[config.mk]
export PLATFORM = asap7
export DESIGN_NAME = fnd_scan_controller_flat
export DESIGN_NICKNAME = d
export VERILOG_FILES = /design/src/rtl/fnd_if.sv /design/src/rtl/fnd_scan_controller.sv /design/src/flat_wrapper.sv
export SDC_FILE = /design/constraint.sdc
export NUM_CORES = 1
export LEC_CHECK = 0
export BUFFER_PORTS_ARGS = -buffer_cell BUFx2_ASAP7_75t_R
export CORE_ASPECT_RATIO = 1.75
export CORE_MARGIN = 0.5
export CORE_UTILIZATION = 59
export CORNER = TC
export DETAILED_ROUTE_END_ITERATION = 10
export GPL_TIMING_DRIVEN = 0
export PLACE_DENSITY_LB_ADDON = 0.15
export SYNTH_ARGS = -nofsm -noshare
export SYNTH_HDL_FRONTEND = slang
export SYNTH_SLANG_ARGS = --single-unit
[constraint.sdc]
# times in ps, capacitances in fF
create_clock -name i_clk -period 380 [get_ports i_clk]
set_clock_uncertainty 10 [all_clocks]
set_input_delay 38 -clock i_clk [delete_from_list [all_inputs] [get_ports i_clk]]
set_output_delay 38 -clock i_clk [all_outputs]
set_load 2 [all_outputs]
[src/rtl/fnd_if.sv]
`default_nettype none
// ============================================================================
// Module   : fnd_if
// Brief    : Control and display bus between the FND scan controller and its
//            user: scan control/data in, digit enables and segments out.
// Revision : 1.0
// ============================================================================
interface fnd_if #(
    parameter int N_DIGITS = 4,
    parameter int IDX_W    = (N_DIGITS > 1) ? $clog2(N_DIGITS) : 1
);
    logic                  i_enable;
    logic [4*N_DIGITS-1:0] i_digits;
    logic [N_DIGITS-1:0]   i_dp;
    logic                  i_lz_suppress;
    logic [N_DIGITS-1:0]   o_digit_sel;
    logic [7:0]            o_seg;
    logic [IDX_W-1:0]      o_scan_idx;
    logic                  o_frame_tick;

    modport master (
        output i_enable, i_digits, i_dp, i_lz_suppress,
        input  o_digit_sel, o_seg, o_scan_idx, o_frame_tick
    );

    modport slave (
        input  i_enable, i_digits, i_dp, i_lz_suppress,
        output o_digit_sel, o_seg, o_scan_idx, o_frame_tick
    );
endinterface
`default_nettype wire

[src/rtl/fnd_scan_controller.sv]
`default_nettype none
// ============================================================================
// Module   : fnd_scan_controller
// Brief    : Multiplexed common-anode 7-segment scanner with per-slot blanking,
//            per-frame snapshot, leading-zero suppression and decimal points.
// Revision : 1.0
// ============================================================================
module fnd_scan_controller #(
    parameter int N_DIGITS     = 4,
    parameter int CLK_DIV      = 100000,
    parameter int BLANK_CYCLES = 2,
    parameter int IDX_W        = (N_DIGITS > 1) ? $clog2(N_DIGITS) : 1
) (
    input  logic i_clk,
    input  logic i_reset,
    fnd_if.slave fnd
);
    localparam int PW = (CLK_DIV > 1) ? $clog2(CLK_DIV) : 1;
    localparam logic [PW-1:0]       C_PRESC_LAST = PW'(CLK_DIV - 1);
    localparam logic [PW-1:0]       C_BLANK      = PW'(BLANK_CYCLES);
    localparam logic [IDX_W-1:0]    C_IDX_LAST   = IDX_W'(N_DIGITS - 1);
    localparam logic [N_DIGITS-1:0] C_ONE_HOT0   = N_DIGITS'(1);

    logic [PW-1:0]         presc_q, presc_d;
    logic [IDX_W-1:0]      idx_q, idx_d;
    logic                  primed_q, primed_d;
    logic [4*N_DIGITS-1:0] snap_digits_q, snap_digits_d;
    logic [N_DIGITS-1:0]   snap_dp_q, snap_dp_d;
    logic                  snap_lz_q, snap_lz_d;
    logic [N_DIGITS-1:0]   sel_q, sel_d;
    logic [7:0]            seg_q, seg_d;
    logic [IDX_W-1:0]      scan_idx_q, scan_idx_d;
    logic                  tick_q, tick_d;

    logic                  w_slot_end;
    logic                  w_frame_end;
    logic [3:0]            w_nibbles [N_DIGITS];
    logic [N_DIGITS-1:0]   w_lz_mask;
    logic [6:0]            w_seg_bits;

    function automatic logic [6:0] hex_to_seg(input logic [3:0] nib);
        logic [7:0] s;
        s = 8'hFF;
        case (nib)
            4'h0: s = 8'hC0;
            4'h1: s = 8'hF9;
            4'h2: s = 8'hA4;
            4'h3: s = 8'hB0;
            4'h4: s = 8'h99;
            4'h5: s = 8'h92;
            4'h6: s = 8'h82;
            4'h7: s = 8'hF8;
            4'h8: s = 8'h80;
            4'h9: s = 8'h90;
            4'hA: s = 8'h88;
            4'hB: s = 8'h83;
            4'hC: s = 8'hC6;
            4'hD: s = 8'hA1;
            4'hE: s = 8'h86;
            4'hF: s = 8'h8E;
            default: s = 8'hFF;
        endcase
        return s[6:0];
    endfunction

    generate
        for (genvar k = 0; k < N_DIGITS; k++) begin : g_nib
            assign w_nibbles[k] = snap_digits_q[4*k +: 4];
            // A digit is a leading zero when it and every digit above it are zero.
            if (k == 0) begin : g_lz_units
                assign w_lz_mask[k] = 1'b0;
            end else begin : g_lz_upper
                assign w_lz_mask[k] = (snap_digits_q[4*N_DIGITS-1:4*k] == '0);
            end
        end
    endgenerate

    assign w_slot_end  = (presc_q == C_PRESC_LAST);
    assign w_frame_end = w_slot_end && (idx_q == C_IDX_LAST);
    assign w_seg_bits  = (snap_lz_q && w_lz_mask[idx_q]) ? 7'h7F : hex_to_seg(w_nibbles[idx_q]);

    always_comb begin
        presc_d       = presc_q;
        idx_d         = idx_q;
        primed_d      = primed_q;
        snap_digits_d = snap_digits_q;
        snap_dp_d     = snap_dp_q;
        snap_lz_d     = snap_lz_q;
        if (fnd.i_enable) begin
            if (w_slot_end) begin
                presc_d = '0;
                idx_d   = (idx_q == C_IDX_LAST) ? '0 : idx_q + IDX_W'(1);
            end else begin
                presc_d = presc_q + PW'(1);
            end
            // Snapshot only at frame boundaries so a frame never mixes two values.
            if (!primed_q || w_frame_end) begin
                snap_digits_d = fnd.i_digits;
                snap_dp_d     = fnd.i_dp;
                snap_lz_d     = fnd.i_lz_suppress;
            end
            primed_d = 1'b1;
        end
    end

    always_comb begin
        sel_d      = '1;
        seg_d      = 8'hFF;
        scan_idx_d = idx_q;
        tick_d     = fnd.i_enable && w_frame_end;
        if (fnd.i_enable && (presc_q >= C_BLANK)) begin
            sel_d = ~(C_ONE_HOT0 << idx_q);
            seg_d = {~snap_dp_q[idx_q], w_seg_bits};
        end
    end

    always_ff @(posedge i_clk) begin
        if (i_reset) begin
            presc_q       <= '0;
            idx_q         <= '0;
            primed_q      <= 1'b0;
            snap_digits_q <= '0;
            snap_dp_q     <= '0;
            snap_lz_q     <= 1'b0;
            sel_q         <= '1;
            seg_q         <= 8'hFF;
            scan_idx_q    <= '0;
            tick_q        <= 1'b0;
        end else begin
            presc_q       <= presc_d;
            idx_q         <= idx_d;
            primed_q      <= primed_d;
            snap_digits_q <= snap_digits_d;
            snap_dp_q     <= snap_dp_d;
            snap_lz_q     <= snap_lz_d;
            sel_q         <= sel_d;
            seg_q         <= seg_d;
            scan_idx_q    <= scan_idx_d;
            tick_q        <= tick_d;
        end
    end

    assign fnd.o_digit_sel  = sel_q;
    assign fnd.o_seg        = seg_q;
    assign fnd.o_scan_idx   = scan_idx_q;
    assign fnd.o_frame_tick = tick_q;

endmodule
`default_nettype wire

[src/flat_wrapper.sv]
// flat-port wrapper written by rule: the top's interface ports become plain ports
module fnd_scan_controller_flat 
#(
    parameter int N_DIGITS     = 4,
    parameter int CLK_DIV      = 100000,
    parameter int BLANK_CYCLES = 2,
    parameter int IDX_W        = (N_DIGITS > 1) ? $clog2(N_DIGITS) : 1
)
  (i_clk, i_reset, fnd_i_enable, fnd_i_digits, fnd_i_dp, fnd_i_lz_suppress, fnd_o_digit_sel, fnd_o_seg, fnd_o_scan_idx, fnd_o_frame_tick);
  fnd_if #(.N_DIGITS(N_DIGITS), .IDX_W(IDX_W)) fnd_i ();
  input  logic i_clk;
  input  logic i_reset;
  input wire logic [$bits(fnd_i.i_enable)-1:0] fnd_i_enable;
  input wire logic [$bits(fnd_i.i_digits)-1:0] fnd_i_digits;
  input wire logic [$bits(fnd_i.i_dp)-1:0] fnd_i_dp;
  input wire logic [$bits(fnd_i.i_lz_suppress)-1:0] fnd_i_lz_suppress;
  output wire logic [$bits(fnd_i.o_digit_sel)-1:0] fnd_o_digit_sel;
  output wire logic [$bits(fnd_i.o_seg)-1:0] fnd_o_seg;
  output wire logic [$bits(fnd_i.o_scan_idx)-1:0] fnd_o_scan_idx;
  output wire logic [$bits(fnd_i.o_frame_tick)-1:0] fnd_o_frame_tick;
  assign fnd_i.i_enable = fnd_i_enable;
  assign fnd_i.i_digits = fnd_i_digits;
  assign fnd_i.i_dp = fnd_i_dp;
  assign fnd_i.i_lz_suppress = fnd_i_lz_suppress;
  assign fnd_o_digit_sel = fnd_i.o_digit_sel;
  assign fnd_o_seg = fnd_i.o_seg;
  assign fnd_o_scan_idx = fnd_i.o_scan_idx;
  assign fnd_o_frame_tick = fnd_i.o_frame_tick;
  fnd_scan_controller #(.N_DIGITS(N_DIGITS), .CLK_DIV(CLK_DIV), .BLANK_CYCLES(BLANK_CYCLES), .IDX_W(IDX_W)) u_core (.i_clk(i_clk), .i_reset(i_reset), .fnd(fnd_i));
endmodule
==> impl_metrics.csv, run 1 <==
group,metric,value,unit
clocking,numCtsBuffers,5,
critical_path,critical-path-slowest-cell,"DFFHQNx1",
grt,grt_pass1_vias,2963,
clocking,cts_num_sinks,56,
synth,synth_fp_nets,341,
detailed_routing,firstDrtPassIters,4,
synth,synth_comb_area_leader,"compound AO/OA/AOI/OAI gates",
critical_path,max_stage_delay,78,ps
sta,setup_viol,0,
clocking,clk_path_buf_depth,2,
sta,fin_ws,65.29,ps
placed_design,hpwl,624.4,um
detailed_routing,route.detailed.drc,0,
clocking,htree_levels,2,
synth,synth_simple_gate_area_share,25.57,%
power,vdd_drop_max,2.368,mV
synth,syn-cell-area,43.06,um^2
synth,syn_area_per_cell,0.1358,um^2
synth,ys_types,32,
detailed_routing,drtAntennaViolNets,0,
grt,track_usage,10.88,%
grt,grt_first_pass_wirelength,1280,um
layout,antenna_cells,0,
floorplanning,die_w,7.457,um
critical_path,cp-start-kind,"flop",
synth,synth.top_cells.by_area,"DFFHQNx1 38%, OA211x2 6.8%, AO211x2 6.0%",
sta,worst_pin_slew,60.65,ps
grt,grt_max_degree,18,
critical_path,path_delay_family,"simple AND/OR/NAND/NOR gates",
hold_path,hold_path.class,"input pin to flop",
detailed_routing,initialDrtViolationCount,74,
layout,mostFrequentLayoutCell,"DFFHQNx1",
synth,synth_compound_area_share,27.33,%
layout,drive_gt1_share,44.78,%
clocking,cts_tree,"done",
placed_design,port_buffers,37,
sta,slew_violations,0,
synth,yosysSeqAreaShare,37.93,%
critical_path,cp_max_fo,6,
detailed_routing,finalWirelength,770,um
layout,post-route-util,70.19,%
floorplanning,die_height,12.30,um
critical_path,worstPathArrival,354,ps
detailed_routing,via_count,2965,
clocking,cts.clk_slew.worst_paths,30,ps
power,p_leak,46.66,nW
placed_design,routabilityCongestion,0.5605,
critical_path,worstPathRequired,419,ps
sta,max_freq,3178,MHz
power,p_per_area,6997,nW/um^2
sta,period_share,82.82,%
layout,area_delta_synth_final,15.00,%
clocking,postCtsSetupBuffers,0,
sta,hold_viol_final,0,
run,cap_violations,0,
critical_path,path_cells,"OR3x1 -> OR5x1 -> OR4x1 -> XOR2x2 -> AND2x4",
detailed_routing,via_per_inst,6.648,
clocking,cts-root-buf,"BUFx4",
placed_design,place_ws,72.65,ps
floorplanning,io_pins,39,
critical_path,endpoint_kind,"flop",
synth,synthAdderAreaFrac,0,%
sta,slew_headroom,81.05,%
outcome,outcome,"complete, no violations",
sta,period_minus_slack,314.7,ps
floorplanning,core_area,70.54,um^2
power,total_power,0.3464,mW
floorplanning,core.rowCount,41,
sta,rsz0062_at_grt,"false",
layout,fin_nets,387,
layout,final_cell_mix,"56 x DFFHQNx1, 48 x BUFx2, 27 x NOR2x1",
synth,synthCells,317,
synth,synth_xor_xnor_area_share,2.608,%
synth,synth_top_area_cell,"DFFHQNx1",
floorplanning,die_area,91.72,um^2
detailed_routing,drt-wirelength-per-cell,1.726,um
floorplanning,initial_core_util,61.04,%
grt,gr-total-overflow,0,
critical_path,critPathKind,"flop to flop",
critical_path,cp_num_buf_inv,0,
synth,yosysWarnings,1,
synth,ys_seq_elements,56,
sta,tns,0,ps
synth,synth_top_area_share,37.93,%
clocking,clk_latency,60,ps
-- layer usage --
layer  routed length (um)  vias up  track usage (%)
M6                      0        0                0
M2                    228     1580            17.32
M4                     30       39            1.976
M1                      -     1221                -
M3                    484      125            29.07
M7                      0        -                0
M5                     25        0            3.360
-- synthesized netlist by cell type --
cell      number
DFFHQNx1      56
NOR2x1        27
OA211x2       25
INVx1         22
AND2x2        20
AND3x1        18
AO21x2        16
NAND2x1       15
AO21x1        12
OR3x1         12
AO211x2       11
BUFx2          9
AND4x1         7
BUFx3          7
OA21x2         7
OR4x1          7
AO221x1        6
AOI211x1       6
OAI21x1        5
OR2x2          5
XOR2x2         4
BUFx6f         3
OR5x1          3
XNOR2x2        3
AND2x4         2
AND5x1         2
AOI21x1        2
AND3x2         1
AND4x2         1
AOI22x1        1
INVx3          1
INVx4          1
-- report_power, final --
part | internal, mW | switching, mW | leakage (nW)
Combinational | 0.0235 | 0.0201 | 32.7
Sequential | 0.180 | 0.00516 | 12.3
Clock | 0.0622 | 0.0553 | 1.70
Total | 0.266 | 0.0806 | 46.7
-- path summary, 6_finish.rpt --
kind                                         from  slack [ps]            endpoint  depth (start not counted)
worst max-delay path            u_core.presc_q[4]          65  u_core.presc_q[12]                          5
worst min register to register    u_core.primed_q          41     u_core.primed_q                          1
worst min-delay path                 fnd_i_enable           2   u_core.presc_q[0]                          3
worst max register to register  u_core.presc_q[4]          65  u_core.presc_q[12]                          5
-- registers in the layout, indices dropped and copies added, names as in the netlist --
signal                   cells
u_core.snap_digits_q        16
u_core.primed_q              1
u_core.snap_dp_q             4
u_core.idx_q                 2
u_core.presc_q              17
u_core.fnd.o_frame_tick      1
u_core.fnd.o_digit_sel       4
u_core.snap_lz_q             1
u_core.fnd.o_scan_idx        2
u_core.fnd.o_seg             8
-- through the flow --
step                hold WS (ps)  instance area [um^2]  std cells
floorplan                  38.84                 43.05        317
global placement           41.33                 48.14        436
detailed placement         42.08                 48.14        436
CTS                        1.366                 49.51        446
global route              0.7081                 49.51        446
finish                     1.676                 49.51        446
-- area by class of cell --
cell class,count,area [um^2]
clock inverter,1,0.07290
sequential,56,16.33
clock buffer,7,1.152
tap,82,2.391
buffer,19,1.706
fill,387,21.02
multi-input combinational,218,23.90
timing repair buffer,39,2.843
inverter,24,1.123
-- worst reg2reg max path: stages (launching register included) --
cell and delay (ps):
DFFHQNx1 78, OR3x1 37, OR5x1 65, OR4x1 56
XOR2x2 40, AND2x4 18
-- repair_timing --
action	4_1_cts	5_1_grt
hold endpoints to repair	2	0
gates resized for setup	0	0
hold buffers	2	0
-- logic make-up after synthesis --
group | count (synthesis)
AND/OR/NAND/NOR | 120
XOR/XNOR | 7
flip-flops | 56
AO/OA/AOI/OAI | 91
buffers and inverters | 43
No activity file was read; power rests on OpenSTA's default activity.
==> run 2: changes to the inputs <==
==> constraint.sdc (replaced) <==
# times in ps, capacitances in fF
create_clock -name i_clk -period 320 [get_ports i_clk]
set_clock_uncertainty 10 [all_clocks]
set_input_delay 32 -clock i_clk [delete_from_list [all_inputs] [get_ports i_clk]]
set_output_delay 32 -clock i_clk [all_outputs]
set_load 2 [all_outputs]
==> run 2 against run 1 <==
  * First-iteration DRC count increased by 2.7%
  * Global-route usage about the same
  * Cell count increased by 0.90%
  * Cell area increased by 0.59%
  * Critical path depth unchanged
  * Sequential share of layout area decreased by 0.19 points
  * Clock power increased by 19%
  * Via count increased by 0.74%
  * Worst hold slack improved by 8.2 ps
==> impl_metrics.csv, run 2 (synthesis gave the netlist of run 1 again) <==
group,metric,value,unit
critical_path,cp_num_buf_inv,0,
hold_path,hold_path.class,"input pin to flop",
sta,period_minus_slack,314.0,ps
clocking,cts_num_sinks,56,
grt,top_usage_layer,"M3",
clocking,cts-root-buf,"BUFx4",
critical_path,timing.rr.end,"u_core.presc_q[12]",
placed_design,routabilityCongestion,0.5605,
detailed_routing,drtAntennaViolNets,0,
clocking,clk_latency,59,ps
layout,fin_nets,391,
power,p_sw_share,23.27,%
detailed_routing,firstDrtPassIters,3,
power,p_comb_share,12.8,%
grt,grt_max_degree,18,
run,cap_violations,0,
layout,fin_cells,450,
floorplanning,core.rowCount,41,
grt,grt_pass1_vias,2979,
sta,period_share,98.12,%
power,total_power,0.4123,mW
detailed_routing,drt-wirelength-per-cell,1.707,um
grt,grtUsagem3,29.21,%
detailed_routing,route.detailed.drc,0,
layout,regMostFlops,"u_core.presc_q",
sta,hold_viol_final,0,
grt,use_m4,1.931,%
clocking,cts_tree,"done",
placed_design,dp.cells,436,
floorplanning,die_w,7.457,um
clocking,clk_path_buf_depth,2,
power,p_leak,46.93,nW
sta,max_freq,3185,MHz
placed_design,port_buffers,37,
critical_path,path_delay_family,"simple AND/OR/NAND/NOR gates",
sta,tns,0,ps
floorplanning,die_area,91.72,um^2
clocking,numCtsBuffers,5,
floorplanning,die_height,12.30,um
critical_path,cp-start-kind,"flop",
power,seqPwrFrac,53.4,%
sta,slew_headroom,81.02,%
grt,use_m2,17.36,%
layout,largest_register_ffs,17,
power,p_per_area,8278,nW/um^2
floorplanning,core_area,70.54,um^2
layout,mostFrequentLayoutCell,"DFFHQNx1",
layout,antenna_cells,0,
critical_path,critical-path-slowest-cell,"DFFHQNx1",
critical_path,ff2ff_setup_slack,6,ps
power,p_clk_share,33.9,%
layout,fill_cells,387,
critical_path,worstPathRequired,359,ps
layout,drive_gt1_share,45.38,%
clocking,cts_resized,0,
detailed_routing,finalWirelength,768,um
floorplanning,initial_core_util,61.04,%
placed_design,place_ws,12.65,ps
layout,post-route-util,70.61,%
grt,track_usage,10.91,%
critical_path,critPathKind,"flop to flop",
detailed_routing,initialDrtViolationCount,76,
grt,grt_first_pass_wirelength,1283,um
detailed_routing,via_count,2987,
clocking,postCtsSetupBuffers,0,
clocking,cts.clk_slew.worst_paths,30,ps
layout,final_cell_mix,"56 x DFFHQNx1, 52 x BUFx2, 27 x NOR2x1",
hold_path,hp-start,"fnd_i_digits[0]",
hold_path,whs_endpoint,"u_core.snap_digits_q[0]",
placed_design,post_dp_cell_area,48.14,um^2
critical_path,r2r_cells,5,
hold_path,hold-path-cell-count,3,
placed_design,hpwl,624.4,um
critical_path,worstPathArrival,353,ps
sta,whs,9.883,ps
critical_path,endpoint_kind,"flop",
critical_path,path_cells,"OR3x1 -> OR5x1 -> OR4x1 -> XOR2x2 -> AND2x4",
grt,gr-total-overflow,0,
critical_path,max_stage_delay,78,ps
sta,slew_violations,0,
sta,worst_pin_slew,60.74,ps
power,vdd_drop_max,2.800,mV
sta,rsz0062_at_grt,"false",
power,p_int,0.3163,mW
layout,area_delta_synth_final,15.68,%
outcome,outcome,"complete, no violations",
detailed_routing,via_per_inst,6.638,
sta,setup_viol,0,
sta,fin_ws,6.001,ps
power,p_sw,0.09595,mW
floorplanning,io_pins,39,
layout,fin_area,49.81,um^2
clocking,htree_levels,2,
critical_path,rr_startpoint,"u_core.presc_q[4]",
critical_path,cp_max_fo,6,
-- run 2: worst register-to-register path: cells and delay by family, from the launching register on --
family,cells,stage delay (ps)
xor gates and xnor gates,1,40
DFF,1,78
and+or+nand+nor,4,176
-- run 2: cell type report --
| cell class | instances | area, um^2 | share of cell area, % |
|---|---|---|---|
| tap | 82 | 2.391 | 4.801 |
| clock inverter | 1 | 0.07290 | 0.1464 |
| multi-input combinational | 218 | 23.90 | 47.98 |
| clock buffer | 7 | 1.152 | 2.313 |
| inverter | 24 | 1.123 | 2.254 |
| sequential | 56 | 16.33 | 32.79 |
| buffer | 19 | 1.706 | 3.425 |
| timing repair buffer | 43 | 3.135 | 6.294 |
-- run 2: worst max-delay path by stage --
stage	from	to	slack, ps	cells past startpoint
after floorplan	u_core.presc_q[4]	u_core.presc_q[12]	29	5
after global placement	u_core.presc_q[4]	u_core.presc_q[12]	14	5
after detailed placement	u_core.presc_q[4]	u_core.presc_q[12]	13	5
after CTS	u_core.presc_q[4]	u_core.presc_q[12]	8	5
after global routing	u_core.presc_q[4]	u_core.presc_q[12]	1	5
final	u_core.presc_q[4]	u_core.presc_q[12]	6	5
-- run 2: repair_timing --
item / in CTS / in global routing
hold buffers: 6 / 0
hold endpoints to repair: 4 / 0
setup endpoints to repair: 0 / 0
-- run 2: routing by layer --
metal / wire length (um) / part of all wire [%]
M2: 227 / 30
M3: 486 / 63
M4: 29 / 3.8
M5: 25 / 3.3
M6: 0 / 0
M7: 0 / 0
-- run 2: power groups by stage --
stage / clock, mW / sequential (mW) / combinational [mW]
2_1_floorplan: 0 / 0.228 / 0.0414
6_report: 0.140 / 0.220 / 0.0526
5_1_grt: 0.146 / 0.220 / 0.0551
3_3_place_gp: 0 / 0.229 / 0.0509
3_5_place_dp: 0 / 0.229 / 0.0513
4_1_cts: 0.142 / 0.220 / 0.0527
==> run 3: changes to the inputs <==
--- a/config.mk
+++ b/config.mk
@@ -6,13 +6,15 @@
 export NUM_CORES = 1
 export LEC_CHECK = 0
 export BUFFER_PORTS_ARGS = -buffer_cell BUFx2_ASAP7_75t_R
+export CAP_MARGIN = 10
 export CORE_ASPECT_RATIO = 1.75
-export CORE_MARGIN = 0.5
+export CORE_MARGIN = 1.2
 export CORE_UTILIZATION = 59
 export CORNER = TC
 export DETAILED_ROUTE_END_ITERATION = 10
 export GPL_TIMING_DRIVEN = 0
 export PLACE_DENSITY_LB_ADDON = 0.15
+export SLEW_MARGIN = 20
 export SYNTH_ARGS = -nofsm -noshare
 export SYNTH_HDL_FRONTEND = slang
 export SYNTH_SLANG_ARGS = --single-unit
==> run 3 against run 2 <==
  * Via count shrank 0.50%
  * First-iteration DRC count shrank 30%
  * Global-route usage shrank 2.6 points
  * Critical endpoint unchanged
  * Combinational power is essentially flat
  * Worst hold slack lost 1.3 ps
  * Critical path depth is the same
  * Non-clock buffer count is the same
  * Routed wire length grew 4.2%
  * Die area grew 32%
  * Critical path type unchanged
  * Sequential share of layout area is essentially flat
==> impl_metrics.csv, run 3 (synthesis gave the netlist of run 1 again) <==
group,metric,value,unit
detailed_routing,route.detailed.drc,0,
grt,gr-total-overflow,0,
critical_path,critical-path-slowest-cell,"DFFHQNx2",
critical_path,endpoint_kind,"flop",
sta,setup_viol,0,
hold_path,hp-start,"fnd_i_dp[3]",
critical_path,max_stage_delay,79,ps
critical_path,crit_start,"u_core.presc_q[4]",
layout,fin_nets,391,
power,vdd_drop_max,2.997,mV
critical_path,path_delay_family,"simple AND/OR/NAND/NOR gates",
floorplanning,die_height,13.70,um
outcome,outcome,"complete, no violations",
critical_path,cp_num_buf_inv,0,
sta,max_freq,3181,MHz
clocking,cts.clk_slew.worst_paths,30,ps
power,p_leak,46.99,nW
sta,period_minus_slack,314.4,ps
critical_path,worstPathArrival,354,ps
detailed_routing,drt-wirelength-per-cell,1.778,um
detailed_routing,initialDrtViolationCount,53,
critical_path,r2r_cells,5,
clocking,cts_num_sinks,56,
clocking,cts_tree,"done",
detailed_routing,via_per_inst,6.604,
detailed_routing,firstDrtPassIters,4,
floorplanning,core.rowCount,41,
grt,use_m2,12.77,%
layout,regMostFlops,"u_core.presc_q",
clocking,postCtsSetupBuffers,0,
grt,grt_max_degree,18,
layout,area_delta_synth_final,15.71,%
critical_path,critPathKind,"flop to flop",
clocking,clk_latency,60,ps
floorplanning,die_w,8.857,um
run,cap_violations,0,
sta,tns,0,ps
power,p_per_area,8284,nW/um^2
placed_design,routabilityCongestion,0.5344,
floorplanning,die_area,121.3,um^2
layout,mostFrequentLayoutCell,"DFFHQNx1",
clocking,numCtsBuffers,5,
grt,use_m4,1.840,%
sta,period_share,98.25,%
placed_design,port_buffers,37,
clocking,htree_levels,2,
grt,top_usage_layer,"M3",
sta,hold_viol_final,0,
floorplanning,initial_core_util,61.04,%
critical_path,cp-start-kind,"flop",
sta,slew_violations,0,
critical_path,worstPathRequired,359,ps
detailed_routing,finalWirelength,800,um
critical_path,cp_max_fo,6,
grt,track_usage,8.302,%
critical_path,path_cells,"OR3x1 -> OR5x1 -> OR4x1 -> XOR2x2 -> AND2x4",
critical_path,cp.depth,5,
hold_path,whs_endpoint,"u_core.snap_dp_q[3]",
placed_design,hpwl,648.7,um
layout,largest_register_ffs,17,
detailed_routing,via_count,2972,
critical_path,timing.rr.end,"u_core.presc_q[12]",
clocking,cts-root-buf,"BUFx4",
hold_path,hold_path.class,"input pin to flop",
layout,fill_cells,365,
floorplanning,io_pins,39,
sta,slew_headroom,81.33,%
critical_path,ff2ff_setup_slack,6,ps
grt,grt_pass1_vias,2957,
placed_design,dp.cells,436,
sta,rsz0062_at_grt,"false",
layout,final_cell_mix,"55 x DFFHQNx1, 52 x BUFx2, 27 x NOR2x1",
critical_path,rr_startpoint,"u_core.presc_q[4]",
grt,grtUsagem3,21.15,%
clocking,clk_path_buf_depth,2,
layout,fin_cells,450,
floorplanning,core_area,70.54,um^2
hold_path,hold-path-cell-count,3,
sta,worst_pin_slew,59.74,ps
detailed_routing,drtAntennaViolNets,0,
layout,drive_gt1_share,45.65,%
layout,antenna_cells,0,
grt,grt_first_pass_wirelength,1312,um
sta,whs,8.610,ps
run 3: worst min-delay path: cells and delay by family:
kind | cells | cell delay [ps]
buf+inv | 1 | 15
compound gates | 2 | 49
run 3: layout make-up:
cell class,count,area [um^2],share of cell area (%)
multi-input cells,218,23.90,47.97
flip-flops and latches,56,16.34,32.81
repair buffers,43,3.135,6.292
well taps,82,2.391,4.800
plain buffers,19,1.706,3.424
clock buffers,7,1.152,2.312
inverters,24,1.123,2.253
clock inverters,1,0.07290,0.1463
run 3: repair_timing:
action	CTS	global route
hold endpoints to repair	4	0
hold buffers	6	0
resized for setup	0	1
endpoints found under the setup margin	0	1
run 3: routing by layer:
layer / share of wire, % / routed length [um]
M7: 0 / 0
M6: 0 / 0
M5: 5.3 / 42
M4: 5.4 / 43
M3: 62 / 492
M2: 28 / 222
run 3: worst max path at each step:
stage                                     to  slack [ps]
after floorplan           u_core.presc_q[12]          29
after detailed placement  u_core.presc_q[12]          10
after global placement    u_core.presc_q[12]          14
after CTS                 u_core.presc_q[12]           6
after global routing      u_core.presc_q[12]         0.8
final                     u_core.presc_q[12]           6
run 3: per-stage QoR:
stage	util, %	total power, mW	worst slack [ps]	cell area (um^2)
global route	70.63	0.4227	0.7685	49.82
CTS	70.61	0.4143	5.944	49.81
global placement	68.25	0.2799	14.21	48.14
detailed placement	68.25	0.2803	10.44	48.14
floorplan	-	0.2695	29.16	43.05
finish	70.63	0.4127	5.603	49.82
run 3: where the power goes:
part	total, mW	internal [mW]	switching, mW
clock network	0.140	0.0739	0.0661
logic	0.0527	0.0285	0.0241
registers	0.220	0.214	0.00612
